The PDK used here is ASAP7 with modified .lib files: the timing, capacitance and power values were changed, while the .lef, .gds and wire RC files are unchanged. All results below are for the modified .lib, and differ from what the original PDK gives.

<file path="config.mk">
export PLATFORM = asap7
export DESIGN_NAME = yuv422_to_rgb888
export DESIGN_NICKNAME = d
export VERILOG_FILES = /design/src/rtl/yuv422_to_rgb888.sv
export SDC_FILE = /design/constraint.sdc
export NUM_CORES = 1
export LEC_CHECK = 0
export BC_NLDM_LIB_FILES = /design/modified/asap7sc7p5t_AO_RVT_FF_nldm_211120.lib /design/modified/asap7sc7p5t_INVBUF_RVT_FF_nldm_220122.lib /design/modified/asap7sc7p5t_OA_RVT_FF_nldm_211120.lib /design/modified/asap7sc7p5t_SIMPLE_RVT_FF_nldm_211120.lib /design/modified/asap7sc7p5t_SEQ_RVT_FF_nldm_220123.lib
export BUFFER_PORTS_ARGS = -buffer_cell BUFx2_ASAP7_75t_R
export CORE_MARGIN = 1
export CORE_UTILIZATION = 40
export CORNER = BC
export DETAILED_ROUTE_END_ITERATION = 16
export PLACE_DENSITY = 0.68
export SLEW_MARGIN = 20
export SYNTH_ARGS = -nofsm -noshare
export SYNTH_HDL_FRONTEND = slang
export SYNTH_SLANG_ARGS = --single-unit
</file>
<file path="constraint.sdc">
# times in ps, capacitances in fF
create_clock -name clk -period 1355 [get_ports clk]
set_clock_uncertainty 10 [all_clocks]
set_input_delay 135.5 -clock clk [delete_from_list [all_inputs] [get_ports clk]]
set_output_delay 135.5 -clock clk [all_outputs]
set_load 1 [all_outputs]
</file>
<file path="src/rtl/yuv422_to_rgb888.sv">
// YUV 4:2:2 to RGB888 streaming decoder (BT.601 full range, fixed point).
// Even beats carry {Y0, U}. Odd beats carry {Y1, V}. Each odd beat yields two
// RGB pixels. They are staged in a two-entry pair buffer and drained P0 then P1.
// Sustained throughput is one pixel per cycle.
module yuv422_to_rgb888 #(
   parameter int unsigned FRAC = 8,
   parameter int unsigned K_RV = 359,
   parameter int unsigned K_GU = 88,
   parameter int unsigned K_GV = 183,
   parameter int unsigned K_BU = 454
) (
   input  logic        clk,
   input  logic        rst,
   input  logic        in_valid,
   output logic        in_ready,
   input  logic [15:0] in_data,
   input  logic        in_sof,
   output logic        out_valid,
   input  logic        out_ready,
   output logic [23:0] out_data
);

   localparam logic [0:0] PH_EVEN = 1'b0;
   localparam logic [0:0] PH_ODD  = 1'b1;

   // 20-bit signed arithmetic: largest product magnitude is 454 * 128 = 58112.
   localparam logic signed [19:0] KRV = 20'(K_RV);
   localparam logic signed [19:0] KGU = 20'(K_GU);
   localparam logic signed [19:0] KGV = 20'(K_GV);
   localparam logic signed [19:0] KBU = 20'(K_BU);
   localparam logic signed [19:0] RND = 20'(1 << (FRAC - 1));

   logic [0:0]  phase_q, phase_d;
   logic [7:0]  y0_q, y0_d;
   logic [7:0]  u_q, u_d;
   logic [23:0] p0_q, p0_d;
   logic [23:0] p1_q, p1_d;
   logic        p0_vld_q, p0_vld_d;
   logic        p1_vld_q, p1_vld_d;

   logic        accept;
   logic        pop;
   logic        odd_beat;
   logic        even_beat;

   logic signed [19:0] y0_s, y1_s, u_s, v_s;
   logic signed [19:0] r_off, g_off, b_off;
   logic [23:0]        pix0, pix1;

   // Clamp a signed channel sum into the 0..255 range.
   function automatic logic [7:0] sat8(input logic signed [19:0] x);
      logic [7:0] res;
      if (x < 20'sd0) begin
         res = 8'd0;
      end else if (x > 20'sd255) begin
         res = 8'hFF;
      end else begin
         res = x[7:0];
      end
      return res;
   endfunction

   // Handshake decode. An SOF beat always restarts a pair as its even half.
   always_comb begin
      if (phase_q == PH_EVEN) begin
         in_ready = 1'b1;
      end else begin
         // The odd half may only land when the pair buffer is free this cycle.
         in_ready = !p0_vld_q && (!p1_vld_q || out_ready);
      end
      accept    = in_valid && in_ready;
      pop       = out_valid && out_ready;
      odd_beat  = accept && (phase_q == PH_ODD) && !in_sof;
      even_beat = accept && !odd_beat;
   end

   // Colour conversion of the pending pair. u comes from the hold register, v from the odd beat.
   always_comb begin
      y0_s  = $signed({12'd0, y0_q});
      y1_s  = $signed({12'd0, in_data[15:8]});
      u_s   = $signed({12'd0, u_q}) - 20'sd128;
      v_s   = $signed({12'd0, in_data[7:0]}) - 20'sd128;
      r_off = (KRV * v_s + RND) >>> FRAC;
      g_off = (KGU * u_s + KGV * v_s + RND) >>> FRAC;
      b_off = (KBU * u_s + RND) >>> FRAC;
      pix0  = {sat8(y0_s + r_off), sat8(y0_s - g_off), sat8(y0_s + b_off)};
      pix1  = {sat8(y1_s + r_off), sat8(y1_s - g_off), sat8(y1_s + b_off)};
   end

   // Phase FSM and even-half hold registers next state.
   always_comb begin
      phase_d = phase_q;
      y0_d    = y0_q;
      u_d     = u_q;
      if (even_beat) begin
         y0_d    = in_data[15:8];
         u_d     = in_data[7:0];
         phase_d = PH_ODD;
      end else if (odd_beat) begin
         phase_d = PH_EVEN;
      end
   end

   // Pair buffer next state. A new pair may land in the same cycle P1 drains.
   always_comb begin
      p0_d     = p0_q;
      p1_d     = p1_q;
      p0_vld_d = p0_vld_q;
      p1_vld_d = p1_vld_q;
      if (odd_beat) begin
         p0_d     = pix0;
         p1_d     = pix1;
         p0_vld_d = 1'b1;
         p1_vld_d = 1'b1;
      end else if (pop) begin
         if (p0_vld_q) begin
            p0_vld_d = 1'b0;
         end else begin
            p1_vld_d = 1'b0;
         end
      end
   end

   // Phase and hold register state.
   always_ff @(posedge clk or posedge rst) begin
      if (rst) begin
         phase_q <= PH_EVEN;
         y0_q    <= 8'd0;
         u_q     <= 8'd0;
      end else begin
         phase_q <= phase_d;
         y0_q    <= y0_d;
         u_q     <= u_d;
      end
   end

   // Pair buffer state. Reset drops any undrained pixels.
   always_ff @(posedge clk or posedge rst) begin
      if (rst) begin
         p0_q     <= 24'd0;
         p1_q     <= 24'd0;
         p0_vld_q <= 1'b0;
         p1_vld_q <= 1'b0;
      end else begin
         p0_q     <= p0_d;
         p1_q     <= p1_d;
         p0_vld_q <= p0_vld_d;
         p1_vld_q <= p1_vld_d;
      end
   end

   // Output mux: P0 first, then P1. Both come straight from registers, so data holds under stall.
   always_comb begin
      out_valid = p0_vld_q || p1_vld_q;
      out_data  = p0_vld_q ? p0_q : p1_q;
   end

endmodule

</file>
<file path="asap7_excerpts/config.mk">
# From asap7/config.mk (excerpt)
# A value set with ?= is a default, which the design's own settings replace.
export DONT_USE_CELLS          = *x1p*_ASAP7* *xp*_ASAP7*
export DONT_USE_CELLS          += SDF* ICG*
export IO_PLACER_H             ?= M4
export IO_PLACER_V             ?= M5
export PLACE_DENSITY ?= 0.60
export MIN_ROUTING_LAYER       ?= M2
export MIN_CLK_ROUTING_LAYER   ?= M4
export MAX_ROUTING_LAYER       ?= M7
</file>
<file path="asap7_excerpts/tech.lef">
# From asap7/lef/asap7_tech_1x_201209.lef (excerpt)
LAYER M2
  TYPE ROUTING ;
  DIRECTION HORIZONTAL ;
  WIDTH 0.018 ;
  PITCH 0.045 0.036 ;
END M2
LAYER M3
  TYPE ROUTING ;
  DIRECTION VERTICAL ;
  PITCH 0.036 ;
  WIDTH 0.018 ;
END M3
LAYER M4
  TYPE ROUTING ;
  DIRECTION HORIZONTAL ;
  PITCH 0.048 ;
  WIDTH 0.024 ;
END M4
LAYER M5
  TYPE ROUTING ;
  DIRECTION VERTICAL ;
  PITCH 0.048 ;
  WIDTH 0.024 ;
END M5
LAYER M6
  TYPE ROUTING ;
  DIRECTION HORIZONTAL ;
  PITCH 0.064 ;
  WIDTH 0.032 ;
END M6
LAYER M7
  TYPE ROUTING ;
  DIRECTION VERTICAL ;
  PITCH 0.064 ;
  WIDTH 0.032 ;
  TYPE ROUTING ;
  DIRECTION VERTICAL ;
END M7
# From asap7/lef/asap7sc7p5t_28_R_1x_220121a.lef (excerpt)
SITE asap7sc7p5t
  CLASS CORE ;
  SIZE 0.054 BY 0.270 ;
END asap7sc7p5t
</file>
<file path="asap7_excerpts/setRC.tcl">
# From asap7/setRC.tcl (excerpt)
# Resistance in kohm and capacitance in fF, per um of wire. Final timing uses extracted values instead.
set_layer_rc -layer M2 -resistance 4.62311E-02 -capacitance 1.84542E-01
set_layer_rc -layer M3 -resistance 3.63251E-02 -capacitance 1.53955E-01
set_layer_rc -layer M4 -resistance 2.03083E-02 -capacitance 1.89434E-01
set_layer_rc -layer M5 -resistance 1.93005E-02 -capacitance 1.71593E-01
set_layer_rc -layer M6 -resistance 1.18619E-02 -capacitance 1.76146E-01
set_layer_rc -layer M7 -resistance 1.25311E-02 -capacitance 1.47030E-01
set_wire_rc -signal -resistance 3.23151E-02 -capacitance 1.73323E-01
set_wire_rc -clock -resistance 5.13971E-02 -capacitance 1.44549E-01
</file>
<file path="asap7_excerpts/modified/cells.lib">
/* modified .lib: these are not the original PDK's values */
/* Excerpt of the modified library that the flow read. Cells: for some kinds of gate, the type with
   the most total area after synthesis of run 1. Some cells of the worst setup path after layout of
   run 1 are included. Delay tables are given for some arcs of that path, cut to the rows and
   columns near its slews and loads. Where several tables fit an arc's edges, the slowest sets its
   delay; tables that set no delay on this path are left out. The other tables are samples, cut to
   their first index points. All files have the units and conditions of the first. Other cells,
   attributes and tables are omitted. */
/* /design/modified/asap7sc7p5t_AO_RVT_FF_nldm_211120.lib (modified) */
library (asap7sc7p5t_AO_RVT_FF_nldm_211120) {
  delay_model : table_lookup;
  capacitive_load_unit (1,ff);
  leakage_power_unit : "1pW";
  time_unit : "1ps";
  voltage_unit : "1V";
  nom_voltage : 0.77;
  lu_table_template (delay_template_7x7_x1) {
    variable_1 : input_net_transition;
    variable_2 : total_output_net_capacitance;
  }
  cell (AO21x1_ASAP7_75t_R) {
    area : 0.08748;
    leakage_power () {
      value : 150.908;
    }
    pin (Y) {
      direction : output;
      function : "(A1 * A2) + (B)";
      timing () {
        related_pin : "A2";
        timing_sense : positive_unate;
        timing_type : combinational;
        cell_fall (delay_template_7x7_x1) {
          index_1 ("10, 20");
          index_2 ("0.72, 1.44");
          values ( \
            "22.938, 26.2679", \
            "26.936, 30.3126" \
          );
        }
      }
    }
    pin (A1) {
      direction : input;
      capacitance : 0.589008;
    }
    pin (A2) {
      direction : input;
      capacitance : 0.602464;
    }
    pin (B) {
      direction : input;
      capacitance : 0.60274;
    }
  }
}
/* /design/modified/asap7sc7p5t_INVBUF_RVT_FF_nldm_220122.lib (modified) */
library (asap7sc7p5t_INVBUF_RVT_FF_nldm_211120) {
  lu_table_template (delay_template_7x7_x1) {
    variable_1 : input_net_transition;
    variable_2 : total_output_net_capacitance;
  }
  cell (BUFx2_ASAP7_75t_R) {
    area : 0.0729;
    leakage_power () {
      value : 81.7599;
    }
    pin (Y) {
      direction : output;
      function : "A";
      timing () {
        related_pin : "A";
        timing_sense : positive_unate;
        timing_type : combinational;
        cell_rise (delay_template_7x7_x1) {
          index_1 ("5, 10");
          index_2 ("1.44, 2.88, 5.76");
          values ( \
            "18.2229, 21.507, 27.3306", \
            "20.4125, 23.6883, 29.5154" \
          );
        }
      }
    }
    pin (A) {
      direction : input;
      capacitance : 0.54819;
    }
  }
  cell (INVx1_ASAP7_75t_R) {
    area : 0.04374;
    leakage_power () {
      value : 32.29;
    }
    pin (Y) {
      direction : output;
      function : "!A";
      timing () {
        related_pin : "A";
        timing_sense : negative_unate;
        timing_type : combinational;
        cell_fall (delay_template_7x7_x1) {
          index_1 ("20, 40, 80");
          index_2 ("0.72, 1.44, 2.88, 5.76");
          values ( \
            "8.25995, 11.2778, 15.9384, 23.5866", \
            "10.3796, 14.4485, 20.7507, 30.2474", \
            "12.8828, 18.3427, 26.6633, 39.5459" \
          );
        }
      }
    }
    pin (A) {
      direction : input;
      capacitance : 0.629019;
    }
  }
}
/* /design/modified/asap7sc7p5t_OA_RVT_FF_nldm_211120.lib (modified) */
library (asap7sc7p5t_OA_RVT_FF_nldm_211120) {
  lu_table_template (delay_template_7x7_x1) {
    variable_1 : input_net_transition;
    variable_2 : total_output_net_capacitance;
  }
  cell (OA21x2_ASAP7_75t_R) {
    area : 0.10206;
    leakage_power () {
      value : 124.313;
    }
    pin (Y) {
      direction : output;
      function : "(A1 * B) + (A2 * B)";
      timing () {
        related_pin : "B";
        timing_sense : positive_unate;
        timing_type : combinational;
        when : "(A1 * !A2)";
        cell_fall (delay_template_7x7_x1) {
          index_1 ("10, 20");
          index_2 ("1.44, 2.88");
          values ( \
            "17.7927, 20.5196", \
            "21.7035, 24.4557" \
          );
        }
      }
    }
    pin (A1) {
      direction : input;
      capacitance : 0.77913;
    }
    pin (A2) {
      direction : input;
      capacitance : 0.817097;
    }
    pin (B) {
      direction : input;
      capacitance : 0.801764;
    }
  }
}
/* /design/modified/asap7sc7p5t_SIMPLE_RVT_FF_nldm_211120.lib (modified) */
library (asap7sc7p5t_SIMPLE_RVT_FF_nldm_250407) {
  lu_table_template (delay_template_7x7) {
    variable_1 : input_net_transition;
    variable_2 : total_output_net_capacitance;
  }
  power_lut_template (power_template_7x7) {
    variable_1 : input_transition_time;
    variable_2 : total_output_net_capacitance;
  }
  cell (AND2x2_ASAP7_75t_R) {
    area : 0.08748;
    cell_leakage_power : 174.554;
    leakage_power () {
      value : 174.554;
    }
    pin (Y) {
      direction : output;
      function : "(A * B)";
      timing () {
        related_pin : "A";
        timing_sense : positive_unate;
        timing_type : combinational;
        cell_rise (delay_template_7x7) {
          index_1 ("5, 10");
          index_2 ("1.44, 2.88, 5.76");
          values ( \
            "16.419, 19.2304, 24.0801", \
            "17.5149, 20.3236, 25.167" \
          );
        }
      }
    }
    pin (A) {
      direction : input;
      capacitance : 0.537251;
    }
    pin (B) {
      direction : input;
      capacitance : 0.54816;
    }
  }
  cell (FAx1_ASAP7_75t_R) {
    area : 0.20412;
    cell_leakage_power : 226.871;
    leakage_power () {
      value : 226.871;
    }
    pin (CON) {
      direction : output;
      function : "(!A * !B) + (!A * !CI) + (!B * !CI)";
      timing () {
        related_pin : "B";
        timing_sense : negative_unate;
        timing_type : combinational;
        when : "(!A * CI)";
        cell_rise (delay_template_7x7) {
          index_1 ("20, 40");
          index_2 ("1.44, 2.88, 5.76");
          values ( \
            "24.5461, 32.5916, 48.3584", \
            "30.8407, 39.2107, 55.0331" \
          );
        }
      }
      internal_power () {
        related_pin : "CI";
        rise_power (power_template_7x7) {
          index_1 ("5, 10");
          index_2 ("0.72, 1.44, 2.88");
          values ( \
            "1.02047, 1.0275, 1.03268", \
            "1.00545, 1.01647, 1.02599" \
          );
        }
      }
    }
    pin (SN) {
      direction : output;
      function : "(A * B * !CI) + (A * !B * CI) + (!A * B * CI) + (!A * !B * !CI)";
    }
    pin (A) {
      direction : input;
      capacitance : 2.10458;
    }
    pin (B) {
      direction : input;
      capacitance : 2.30924;
    }
    pin (CI) {
      direction : input;
      capacitance : 1.70083;
    }
  }
  cell (NAND2x1_ASAP7_75t_R) {
    area : 0.08748;
    cell_leakage_power : 82.5158;
    leakage_power () {
      value : 82.5158;
    }
    pin (Y) {
      direction : output;
      function : "(!A) + (!B)";
      timing () {
        related_pin : "A";
        timing_sense : negative_unate;
        timing_type : combinational;
        cell_rise (delay_template_7x7) {
          index_1 ("5, 10, 20");
          index_2 ("0.72, 1.44");
          values ( \
            "15.1221, 19.0265", \
            "18.3183, 22.246", \
            "23.9739, 28.6473" \
          );
        }
      }
    }
    pin (A) {
      direction : input;
      capacitance : 1.35951;
    }
    pin (B) {
      direction : input;
      capacitance : 1.36149;
    }
  }
  cell (NOR2x1_ASAP7_75t_R) {
    area : 0.08748;
    cell_leakage_power : 57.7999;
    leakage_power () {
      value : 57.7999;
    }
    pin (Y) {
      direction : output;
      function : "(!A * !B)";
      timing () {
        related_pin : "A";
        timing_sense : negative_unate;
        timing_type : combinational;
        cell_rise (delay_template_7x7) {
          index_1 ("5, 10");
          index_2 ("0.72, 1.44, 2.88");
          values ( \
            "8.64918, 11.0573, 15.7671", \
            "10.2028, 12.6877, 17.4211" \
          );
        }
      }
    }
    pin (A) {
      direction : input;
      capacitance : 1.25286;
    }
    pin (B) {
      direction : input;
      capacitance : 1.26982;
    }
  }
  cell (OR3x1_ASAP7_75t_R) {
    area : 0.08748;
    cell_leakage_power : 94.6487;
    leakage_power () {
      value : 94.6487;
    }
    pin (Y) {
      direction : output;
      function : "(A) + (B) + (C)";
      timing () {
        related_pin : "A";
        timing_sense : positive_unate;
        timing_type : combinational;
        cell_rise (delay_template_7x7) {
          index_1 ("5, 10");
          index_2 ("0.72, 1.44, 2.88");
          values ( \
            "19.5716, 23.6496, 31.293", \
            "22.3287, 26.4118, 34.0699" \
          );
        }
      }
    }
    pin (A) {
      direction : input;
      capacitance : 0.699454;
    }
    pin (B) {
      direction : input;
      capacitance : 0.65611;
    }
    pin (C) {
      direction : input;
      capacitance : 0.691507;
    }
  }
  cell (TIEHIx1_ASAP7_75t_R) {
    area : 0.04374;
    cell_leakage_power : 1.1243;
    leakage_power () {
      value : 1.1243;
    }
    pin (H) {
      direction : output;
      function : "1";
    }
  }
  cell (XNOR2x1_ASAP7_75t_R) {
    area : 0.17496;
    pin (Y) {
      direction : output;
      function : "(A * B) + (!A * !B)";
      timing () {
        related_pin : "A";
        timing_sense : non_unate;
        timing_type : combinational;
        cell_rise (delay_template_7x7) {
          index_1 ("5, 10, 20, 40");
          index_2 ("5.76, 11.52, 23.04");
          values ( \
            "38.1161, 65.1598, 119.133", \
            "41.0034, 68.119, 122.113", \
            "46.8855, 74.066, 128.053", \
            "58.8167, 86.0811, 139.874" \
          );
        }
      }
    }
    pin (A) {
      direction : input;
      capacitance : 1.78209;
    }
    pin (B) {
      direction : input;
      capacitance : 1.80119;
    }
  }
  cell (XNOR2x2_ASAP7_75t_R) {
    area : 0.16038;
    cell_leakage_power : 250.071;
    leakage_power () {
      value : 250.071;
    }
    pin (Y) {
      direction : output;
      function : "(A * B) + (!A * !B)";
      internal_power () {
        related_pin : "B";
        rise_power (power_template_7x7) {
          index_1 ("5, 10");
          index_2 ("1.44, 2.88, 5.76");
          values ( \
            "1.48626, 1.50972, 1.52962", \
            "1.47206, 1.49411, 1.51524" \
          );
        }
      }
    }
    pin (A) {
      direction : input;
      capacitance : 1.14717;
    }
    pin (B) {
      direction : input;
      capacitance : 1.0752;
    }
  }
}
/* /design/modified/asap7sc7p5t_SEQ_RVT_FF_nldm_220123.lib (modified) */
library (asap7sc7p5t_SEQ_RVT_FF_nldm_220123) {
  lu_table_template (delay_template_7x7) {
    variable_1 : input_net_transition;
    variable_2 : total_output_net_capacitance;
  }
  power_lut_template (passive_power_template_7x1) {
    variable_1 : input_transition_time;
  }
  cell (DFFASRHQNx1_ASAP7_75t_R) {
    area : 0.37908;
    leakage_power () {
      value : 188.764;
    }
    pin (QN) {
      direction : output;
      function : "IQN";
      timing () {
        related_pin : "CLK";
        timing_sense : non_unate;
        timing_type : rising_edge;
        cell_fall (delay_template_7x7) {
          index_1 ("20, 40, 80");
          index_2 ("11.52, 23.04");
          values ( \
            "91.515, 124.759", \
            "96.5009, 129.786", \
            "103.13, 136.434" \
          );
        }
      }
    }
    pin (CLK) {
      direction : input;
      capacitance : 0.477994;
      internal_power () {
        when : "(!D * !RESETN * !SETN * !QN)";
        rise_power (passive_power_template_7x1) {
          index_1 ("5, 10, 20");
          values ( \
            "0.4014, 0.395592, 0.389966" \
          );
        }
      }
    }
    pin (D) {
      direction : input;
      capacitance : 0.592258;
    }
    pin (RESETN) {
      direction : input;
      capacitance : 0.762764;
    }
    pin (SETN) {
      direction : input;
      capacitance : 1.10624;
    }
    ff (IQN,IQNN) {
      clear : "!SETN";
      clocked_on : "CLK";
      next_state : "!D";
      preset : "!RESETN";
    }
  }
}
</file>
# results with the modified .lib
# After elaboration in Yosys (flattened, before gate mapping)
# Cells that the tools add are included.
totals:
  regBits: 67
  word_cells: 72
  in_bits: 21
classes:
  order_cmp: 12
  n_eq_ne: 1
  add_sub_neg: 12
  reduce_logical: 15
  mul: 4
  muxes: 21
op_table:
  columns: ["op", "count"]
  rows:
  - ["$mux 8", 12]
  - ["$gt 13x9->1 const B", 6]
  - ["$lt 13x1->1 const B", 6]
  - ["$add 19x9->20 const B", 3]
  - ["$add 9x12->13", 4]
  - ["$mul 9x9->18 const A", 2]
  - ["$sub 9x12->13", 2]
  - ["$mux 24", 1]
  - ["$add 17x18->19", 1]
  - ["$mul 10x9->19 const A", 1]
  - ["$sub 8x8->9 const B", 2]
  - ["$mul 5x9->14 const A", 1]
  - ["$mux 1", 8]
  - ["$logic_and 1x1->1", 6]
  - ["$logic_not 1->1", 4]
  - ["$reduce_bool 2->1", 2]
  - ["$logic_or 1x1->1", 2]
  - ["$ne 2x1->1 const B", 1]
  - ["$reduce_and 2->1", 1]

# Depth between registers and ports, before layout
# Gate-level depths: netlist of run 1.
depth:
  word_depth: 10
  depth_mapped: 30
  depth_no_buf: 28

# Least setup slack after synthesis of run 1
# OpenSTA, ideal clock, no wires.
synth_timing:
  kind: "input port to flip-flop"
  from: "in in_data[6]"
  to: "reg p1_q[15]"
  required_ps: 1337.6
  n_path_buf: 3
  path_slack_ps: 175.3
  cell_stages: 26
  t_arrival_ps: 1162.3
  path_cell_list: "BUFx2 BUFx2 BUFx2 NAND2x1 FAx1 XNOR2x2 XNOR2x2 FAx1 FAx1 XNOR2x2 OR3x1 AO21x1 OA21x2 FAx1 INVx1 MAJx2 MAJx2 XNOR2x2 OR2x2 AND3x1 OAI22x1 AND3x1 AO32x1 AOI221x1 OR4x1 OA221x2"
synth_between:
  elab_chain_len: 8
  elab_cells_between_ends: 9
synth_rtl:
  columns: ["item", "line", "text"]
  rows:
  - ["from (decl)", "16", "input logic [15:0] in_data,"]
  - ["$sub 8x8->9 *", "82", "v_s = $signed({12'd0, in_data[7:0]}) - 20'sd128;"]
  - ["$mul 9x9->18 *", "84", "g_off = (KGU * u_s + KGV * v_s + RND) >>> FRAC;"]
  - ["$add 17x18->19 *", "84", null]
  - ["$add 19x9->20 *", "84", null]
  - ["$sub 9x12->13 *", "87", "pix1 = {sat8(y1_s + r_off), sat8(y1_s - g_off), sat8(y1_s + b_off)};"]
  - ["$gt 13x9->1", "55", "end else if (x > 20'sd255) begin"]
  - ["$mux 8", "55", null]
  - ["$mux 8 *", "53", "if (x < 20'sd0) begin"]
  - ["to (signal assigned)", "146", "p1_q <= p1_d;"]
  - ["to (decl)", "37", "logic [23:0] p1_q, p1_d;"]
# Mark *: on every way between the ends. The rest lies on a longest branch, timed or not.
# A chain may end at the register's enable or synchronous reset.

# Final worst setup path of run 1
layout_timing:
  from: "reg u_q[4]"
  to: "reg p1_q[14]"
layout_between:
  elab_chain_len: 8
  elab_cells_between_ends: 9
layout_rtl:
  columns: ["item", "line", "text"]
  rows:
  - ["from (decl)", "35", "logic [7:0] u_q, u_d;"]
  - ["from (signal assigned)", "133", "u_q <= u_d;"]
  - ["$sub 8x8->9 *", "81", "u_s = $signed({12'd0, u_q}) - 20'sd128;"]
  - ["$mul 5x9->14 *", "84", null]
  - ["$add 17x18->19 *", "84", null]
  - ["$add 19x9->20 *", "84", null]
  - ["$sub 9x12->13 *", "87", null]
  - ["$gt 13x9->1", "55", null]
  - ["$mux 8", "55", null]
  - ["$mux 8 *", "53", null]
# Marked as above.

# Use of the excerpt's cells after synthesis of run 1
synth_cells_by_type:
  columns: ["cell", "count", "total_area_um2"]
  rows:
  - ["DFFASRHQNx1", 67, 25.398]
  - ["XNOR2x2", 122, 19.566]
  - ["FAx1", 79, 16.125]
  - ["OA21x2", 101, 10.308]
  - ["NAND2x1", 100, 8.748]
  - ["INVx1", 160, 6.998]
  - ["AO21x1", 61, 5.336]
  - ["BUFx2", 69, 5.030]
  - ["AND2x2", 56, 4.899]
  - ["OR3x1", 43, 3.762]
  - ["NOR2x1", 39, 3.412]
  - ["XNOR2x1", 2, 0.350]
  - ["TIEHIx1", 1, 0.044]
  - ["types not in the excerpt (33)", 345, 44.600]
  - ["all cells", 1245, 154.577]

# Slew, load and delay along the final worst setup path of run 1
# With extracted wires. A load is pins plus wire; the timer also models wire resistance, so a delay can differ from the table's value at that load.
layout_path_start:
  kind: "flip-flop to flip-flop"
  launch_clock_arrival_ps: 68.4
layout_path_arcs:
  columns: ["cell", "arc", "edge_in_out", "input_wire_delay_ps", "input_slew_ps", "fanout", "load_cap_fF", "cell_delay_ps"]
  rows:
  - ["DFFASRHQNx1", "CLK->QN", "rise->fall", 0.0, 25.9, 17, 19.38, 114.4]
  - ["INVx1", "A->Y", "fall->rise", 1.8, 132.8, 5, 8.68, 68.8]
  - ["FAx1", "A->CON", "rise->fall", 0.6, 92.6, 2, 3.66, 39.9]
  - ["FAx1", "CON->SN", "fall->rise", 0.0, 56.8, 1, 0.77, 20.3]
  - ["INVx1", "A->Y", "rise->fall", 0.1, 40.4, 1, 2.35, 18.4]
  - ["FAx1", "B->CON", "fall->rise", 0.1, 23.5, 2, 2.79, 33.1]
  - ["FAx1", "CI->CON", "rise->fall", 0.5, 50.1, 3, 2.61, 33.0]
  - ["FAx1", "CON->SN", "fall->rise", 0.0, 51.4, 1, 0.70, 19.0]
  - ["INVx1", "A->Y", "rise->fall", 0.0, 34.0, 1, 2.52, 17.6]
  - ["FAx1", "CI->CON", "fall->rise", 0.5, 23.1, 1, 1.97, 27.1]
  - ["FAx1", "CON->SN", "rise->fall", 0.0, 47.9, 1, 0.70, 15.2]
  - ["INVx1", "A->Y", "fall->rise", 0.0, 30.7, 1, 1.77, 16.4]
  - ["[7 not listed]", null, null, null, null, null, null, null]
  - ["FAx1", "CI->CON", "fall->rise", 0.2, 14.9, 1, 0.74, 17.5]
  - ["INVx1", "A->Y", "rise->fall", 0.0, 44.4, 2, 2.40, 19.2]
  - ["MAJx2", "C->Y", "fall->fall", 0.1, 24.6, 1, 1.25, 25.2]
  - ["MAJx2", "C->Y", "fall->fall", 0.2, 10.6, 4, 4.04, 26.6]
  - ["AO21x1", "A2->Y", "fall->fall", 0.3, 18.9, 1, 0.65, 26.2]
  - ["AO21x1", "A2->Y", "fall->fall", 0.0, 12.3, 1, 0.87, 24.5]
  - ["OA21x2", "B->Y", "fall->fall", 0.1, 12.9, 1, 1.81, 19.6]
  - ["XNOR2x1", "A->Y", "fall->rise", 0.0, 12.0, 12, 14.13, 80.4]
  - ["XNOR2x2", "B->Y", "rise->rise", 2.1, 164.8, 3, 3.93, 82.6]
  - ["AO31x2", "A1->Y", "rise->rise", 0.3, 35.6, 9, 5.60, 44.0]
  - ["AO32x1", "B1->Y", "rise->rise", 0.4, 35.1, 1, 1.18, 39.8]
  - ["AO31x2", "A2->Y", "rise->rise", 0.1, 21.4, 1, 0.64, 26.8]
layout_capture:
  t_arrival_ps: 1236.0
  required_ps: 1402.0
  path_slack_ps: 166.0

# results with the modified .lib
==> impl.org, run 1 <==
** Status
- Run status :: finished, final reports clean

** Cells and area
- After the last flow step, the layout net total stands at 1400.
- Proportion of layout cells with a drive suffix above 1 :: 0.4184
- Synthesis-to-finish area growth :: 4.848%
- The repair_antennas step left the layout with diodes totalling 0.
- The layout has around 1900 filler cells.
- The finished layout holds 1449 standard cells, fillers aside.

** Timing
- Setup TNS after final layout :: 0 ps
- Of the available clock period, the critical path in the final layout requires 0.8775.
- Max-slew violation total from the final report :: 0
- Worst hold slack after final layout :: around 44 ps
- The final count of hold timing violations came to 0.
- At the pin with the least slew margin, the transition time is approximately 240 ps.
- Setup violations remaining at the end of the flow were counted as 0.
- The worst pin sits at a relative slew slack of 0.2390.
- After layout, the minimum clock period comes to 1189 ps.
- Setup repair after global routing left no endpoint under its margin.
- For this run, the top clock speed supported by timing is approximately 840 MHz.

** Placed design
- The congestion estimate from routability-driven global placement came to roughly 0.60.
- Input and output buffers added on the ports amount to 46.
- Post-detail-place hpwl :: approximately 2.4 mm
- Cell total after placement :: around 1400

** Detailed routing
- Summing over every cut layer, the via total after detailed routing is 10775.
- Vias per inst :: roughly 7.4
- Residual DRC :: 0
- Final wirelength :: a little over 3 mm
- In this run, the number of DRC markers left after iteration 0 of detailed routing was 284.
- First-pass detailed-route iteration total :: 6
- Dividing the detail-routed wire length by the instance count gives around 2.1 um.
- Antenna-violating nets left :: 0

** Die
- Total Die Area :: around 470 um^2
- For this design the top-level I/O count stands at 47.
- Starting utilization of the core area :: 0.4056
- From left edge to right edge, the die measures ~22 um.
- The floorplan step defined a core boundary enclosing approximately 380 um^2.
- The initialized floorplan defines between 70 and 80 standard-cell rows.
- Die height :: roughly 22 um

** Critical path
- The critical path is of the flip-flop to flip-flop type.
- Reg-to-reg startpoint :: u_q[4]$_DFFE_PP0P_
- Critical path fanouts, max :: 17
- Arrival time at the worst endpoint :: approximately 1200 ps
- STA classifies the critical path startpoint as a flip-flop.
- Required time at the endpoint of the critical path :: roughly 1400 ps
- The worst setup path is captured at a flip-flop.
- The worst register-to-register path has a depth of 26.
- Setup crit start :: u_q[4]$_DFFE_PP0P_

** CTS
- In this run, CTS created clock tree buffers numbering 9.
- TritonCTS built the clock tree.
- Htree depth :: 3
- Quantity of hold-fixing buffers added after cts :: 0
- Clock-pin slew was measured on the worst setup and hold paths at 28 ps.
- Clock Latency Late Sink :: about 73 ps
- Post-CTS timing repair inserted 0 buffers for setup.
- In this run the deepest clock path goes through 2 buffers.
- The cell sitting at the root of the clock tree is a BUFx4.
- The tree built by TritonCTS fans out to 67 sinks.
- Gates resized during post-CTS repair numbered 0.

** Worst hold path
- The startpoint identified for the worst hold timing path is p1_q[22]$_DFFE_PP0P_.
- Worst hold path type :: flip-flop to flip-flop
- Counting instances, the worst hold path has a depth of 1.

** Synth
- DFFASRHQNx1 takes more of the synthesized area than any other cell.
- List of most frequent post-synthesis cells :: 160 x INVx1, 122 x XNOR2x2, 101 x OA21x2
- Among all flip-flop cells after synthesis, the most frequent one is DFFASRHQNx1.
- Sequential element share of the synthesized area :: 0.1643
- The mapped netlist covers about 150 um^2.
- For this run, the number of Yosys warnings is 1.
- By area the synthesized netlist is led by DFFASRHQNx1 16%, XNOR2x2 13%, FAx1 10%.
- The share of synthesized area in the top cell type comes to 0.1643.
- Count leader, synth :: INVx1
- Synthesis handed over a netlist of around 1200 instances.
- The netlist uses between 40 and 50 different library cells.
- For this run, asynchronously set or reset flops after synthesis account for 1.000.
- The average instance in the mapped netlist occupies around 0.12 um^2.
- The synthesized design contains 67 register bits.

** Run
- Number of max-capacitance violations reported :: 0

** Global route
- Global route total overflow :: 0
- Global routing M3 resource utilization :: 0.1609
- The first global-routing pass estimated between 4 and 5 mm of wire.
- The global routing stage identified its most utilized layer as M2.
- Entering global routing, the biggest net connects just under 70 pins.
- In the global route stage, overall resource usage came out at 0.08026.
- Vias in the first global route :: ~9500
- M4 layer usage reported by global route :: 0.01277
- Global routing usage on M2 :: 0.2046
-- final cells by class --
| cell class | instances | area [um^2] | area share |
|---|---|---|---|
| multi-input cells | 940 | 116.3 | 0.7175 |
| flip-flops and latches | 67 | 25.40 | 0.1567 |
| clock buffers | 11 | 1.385 | 0.008546 |
| repair buffers | 55 | 4.141 | 0.02555 |
| clock inverters | 5 | 0.7144 | 0.004408 |
| well taps | 144 | 4.199 | 0.02591 |
| inverters | 160 | 7.013 | 0.04327 |
| tie cells | 67 | 2.931 | 0.01808 |
-- worst max-delay path, stage by stage, from the launching register on --
cell         delay (ps)
DFFASRHQNx1         114
INVx1                69
FAx1                 60
INVx1                18
FAx1                 33
FAx1                 52
INVx1                18
FAx1                 42
INVx1                16
FAx1                 55
FAx1                 76
XNOR2x2              65
OR3x1                45
AO21x1               32
OA21x2               30
FAx1                 18
INVx1                19
MAJx2                25
MAJx2                27
AO21x1               26
AO21x1               25
OA21x2               20
XNOR2x1              80
XNOR2x2              83
AO31x2               44
AO32x1               40
AO31x2               27
-- layout by cell type (no fill, tap or decap), drive strengths merged, types with 13 or more instances in the layout --
| master | count |
|---|---|
| AO22 | 19 |
| AND3 | 37 |
| INV | 164 |
| DFFASRHQN | 67 |
| XNOR2 | 124 |
| NAND2 | 101 |
| OR3 | 44 |
| AO21 | 61 |
| TIEHI | 67 |
| AND2 | 56 |
| NOR2 | 39 |
| AND4 | 13 |
| MAJ | 71 |
| OR2 | 34 |
| AOI21 | 13 |
| BUF | 66 |
| FA | 79 |
| OA21 | 101 |
| OA211 | 21 |
| XOR2 | 43 |
-- registers in the layout (all words and copies together) (netlist names) --
name and cells:
phase_q 1, u_q 8, p0_q 24, p0_vld_q 1, p1_q 24, y0_q 8, p1_vld_q 1
-- path summary, 6_finish.rpt --
kind                                         to  slack (ps)
min reg2reg                p1_q[22]$_DFFE_PP0P_          44
min in group asynchronous  p0_vld_q$_DFFE_PP0P_          97
max                        p1_q[14]$_DFFE_PP0P_         166
max reg2reg                p1_q[14]$_DFFE_PP0P_         166
max in group asynchronous   p1_q[8]$_DFFE_PP0P_        1172
min                        p1_q[22]$_DFFE_PP0P_          44
-- stage by stage --
stage               utilization  area, um^2  setup slack [ps]
finish                   0.4253       162.1             166.0
global route             0.4253       162.1             128.4
CTS                      0.4253       162.1             167.7
detailed placement       0.4198       160.0             122.9
global placement         0.4198       160.0             135.2
floorplan                     -       157.5             175.3
-- per-layer routing --
metal | share of wire | wire [um]
M2 | 0.40 | 1220
M3 | 0.50 | 1519
M4 | 0.090 | 276
M5 | 0.014 | 44
M6 | 0 | 0
M7 | 0 | 0
-- logic make-up after synthesis --
group,Yosys count,share of synthesized area
adder cells (fa/ha/maj),150,0.1646
AO/OA/AOI/OAI,278,0.2118
buffers and inverters,237,0.08329
AND/OR/NAND/NOR,345,0.2023
XOR/XNOR,167,0.1735
other,1,0.0002830
flip-flops,67,0.1643
Power of run 1 is not shown: default switching activity piles up to over one toggle a cycle in this logic, so the estimate is an artifact.
==> inputs of run 2 (changes only) <==
Settings changed: ABC_CLOCK_PERIOD_IN_PS from default to 1355, CORE_UTILIZATION 40 to 30, PLACE_DENSITY 0.68 to 0.57.
# results with the modified .lib
==> impl.org, run 2 (synthesized netlist as in run 1, its figures left out) <==
** Critical path
- Arrival time at the worst endpoint :: 1226 ps (-10 ps)
- Required time at the endpoint of the critical path :: 1391 ps (-11 ps)
- The worst register-to-register path ends at p1_q[14]$_DFFE_PP0P_.
- STA classifies the critical path startpoint as a flip-flop.
- The slack of the worst reg-to-reg path came to 164 ps (-2 ps).
- Critical path fanouts, max :: 17 (unchanged)
- CP endpoint kind :: flip-flop
- By startpoint and endpoint, the worst setup path is classified as flip-flop to flip-flop.
- In this run the critical register-to-register path is launched from u_q[4]$_DFFE_PP0P_.
- R2R cell count :: 26 (unchanged)

** CTS
- The post-CTS setup-driven buffer insertion count was 0 (unchanged).
- The number of sinks on the clock net is 67 (unchanged).
- TritonCTS clock tree :: done
- Clock root buffer :: BUFx8
- Clock Tree Buf Depth :: 2 (unchanged)
- The clock-pin slew of the registers on the worst-case setup and hold paths is 18 ps (-9 ps).
- The H-tree depth reported by CTS came to 3 (unchanged).
- The later-pin clock latency in the skew report came to 62 ps (-11 ps).
- CTS-repair resized insts :: 0 (unchanged)
- The CTS buffer count came to 9 (unchanged).
- The cts-stage hold buffer count is 0 (unchanged).

** Cells and area
- The number of nets in the finished design came to 1402 (+0.14%).
- Synthesis-to-finish area growth :: 5.678%
- Proportion of layout cells with a drive suffix above 1 :: 0.4193 (+0.0008900)
- The number of filler instances in the final layout was 2378 (+26%).
- Number of cells in the finished layout apart from fillers :: 1473 (+1.7%)
- Most frequent cells in the layout :: 159 x INVx1, 122 x XNOR2x2, 101 x OA21x2
- Commonest non-fill, non-tap cell in the layout :: INVx1
- The final instance area came to 163.4 um^2 (+0.79%).
- The largest registers in the layout are p0_q x24, p1_q x24.
- Count of antenna diodes in the layout :: 0 (unchanged)

** Timing
- Remaining max-slew budget at the tightest pin :: 0.2295 (-0.009477)
- Fraction of the cycle the final worst path needs :: 0.8789 (+0.001415)
- Max-slew violation total from the final report :: 0 (unchanged)
- The sum of negative setup slack was 0 ps (unchanged).
- Max Freq :: 839.7 MHz (-0.16%)
- The final count of hold timing violations is 0 (unchanged).
- Setup repair after global routing missed its margin :: false
- The minimum clock period is 1191 ps (+1.918 ps).
- Worst slew pin tran :: 246.5 ps (+3.033 ps)
- Final setup fails :: 0 (unchanged)

** Die
- Die height :: 24.70 um (+14%)
- The die footprint was 610.0 um^2 (+30%).
- X dimension of the die :: 24.70 um (+14%)
- Std-Cell Rows :: 83 (+15%)
- Core region area :: 507.0 um^2 (+33%)
- The initial cell density of the core was 0.3049 (-0.1008).
- Top-level port count :: 47 (unchanged)

** Placed design
- Post-detail-place hpwl :: 2.610 mm (+6.9%)
- The instance area at placement was 160.8 um^2 (+0.51%).
- The global placer's final weighted congestion was 0.5607 (-6.0%).
- The number of cells after detailed placement came to 1457 (+1.7%).
- The number of input and output port buffers inserted was 46 (unchanged).

** Global route
- The total overflow reported by the global router is 0 (unchanged).
- The wire length of the first global-routing pass was 5.107 mm (+4.4%).
- The maximum number of pins on one net before global-route repair is 68 (unchanged).
- The number of global-route vias before repair came to 9465 (-0.82%).
- Total global-route track usage :: 0.06417 (-0.01609)

** Worst hold path
- Worst hold path type :: flip-flop to flip-flop
- Worst Min Path Start :: p1_q[18]$_DFFE_PP0P_
- End of the worst hold path :: p1_q[18]$_DFFE_PP0P_
- Number of cells on the worst hold path :: 1 (unchanged)

** Detailed routing
- Vias per inst :: 7.245 (-2.6%)
- Residual DRC :: 0 (unchanged)
- The routed wire length per instance was 2.188 um (+3.6%).
- The residual antenna-violating net count after detailed routing came to 0 (unchanged).
- Overall via count from detail_route :: 10672 (-0.96%)
- First-pass detailed-route iteration total :: 3 (-3)
- Final wirelength :: 3.223 mm (+5.3%)
- The initial detailed-routing violation count came to 212 (-25%).

** Status
- Run status :: finished, final reports clean

** Run
- Number of max-capacitance violations reported :: 0 (unchanged)
[run 2: cell types whose count changed in the layout (fill, tap and decap cells not counted), sizes merged]
cell     delta
CKINVDC     -1
BUF         +2
INV         +1
[run 2: per-layer routing]
metal	GRT usage	wire length, um	part of all wire	vias up
M6	0	0	0	0
M2	0.1683	1440	0.45	6222
M5	0.009536	42	0.013	0
M7	0	0	0	-
M3	0.1242	1556	0.48	408
M1	-	-	-	4007
M4	0.01016	184	0.057	35
[run 2: layout make-up]
cell class | instances | area (um^2) | area share
Tap cell | 166 | 4.841 | 0.02963
Multi-Input combinational cell | 940 | 116.3 | 0.7119
Inverter | 160 | 7.013 | 0.04293
Clock buffer | 11 | 2.041 | 0.01250
Timing Repair Buffer | 57 | 4.316 | 0.02642
Sequential cell | 67 | 25.40 | 0.1555
Clock inverter | 5 | 0.5249 | 0.003213
Tie cell | 67 | 2.931 | 0.01794
[run 2: critical path: stages (launching register included)]
cell         delay (ps)
DFFASRHQNx1         112
INVx1                69
FAx1                 60
INVx1                19
FAx1                 32
FAx1                 52
INVx1                17
FAx1                 42
INVx1                18
FAx1                 54
FAx1                 77
XNOR2x2              65
OR3x1                46
AO21x1               32
OA21x2               30
FAx1                 17
INVx1                19
MAJx2                25
MAJx2                26
AO21x1               27
AO21x1               25
OA21x2               20
XNOR2x1              80
XNOR2x2              83
AO31x2               44
AO32x1               40
AO31x2               27
[run 2: per-stage QoR]
step	setup WS, ps	hold slack [ps]	util
2_1_floorplan	175.3	42.42	-
3_3_place_gp	160.8	44.74	0.3171
3_5_place_dp	145.4	44.52	0.3171
4_1_cts	161.7	44.75	0.3222
5_1_grt	119.2	45.37	0.3222
6_report	164.1	44.31	0.3222
[run 2: how the worst max path moves through the flow]
stage,slack (ps),start,endpoint,depth (start not counted)
floorplan,175,in_data[6],p1_q[15]$_DFFE_PP0P_,26
global placement,161,in_data[2],p1_q[22]$_DFFE_PP0P_,24
detailed placement,145,in_data[2],p1_q[21]$_DFFE_PP0P_,24
CTS,162,u_q[4]$_DFFE_PP0P_,p1_q[14]$_DFFE_PP0P_,26
global route,119,u_q[4]$_DFFE_PP0P_,p1_q[14]$_DFFE_PP0P_,26
finish,164,u_q[4]$_DFFE_PP0P_,p1_q[14]$_DFFE_PP0P_,26
Power of run 2 is left out for the same reason.
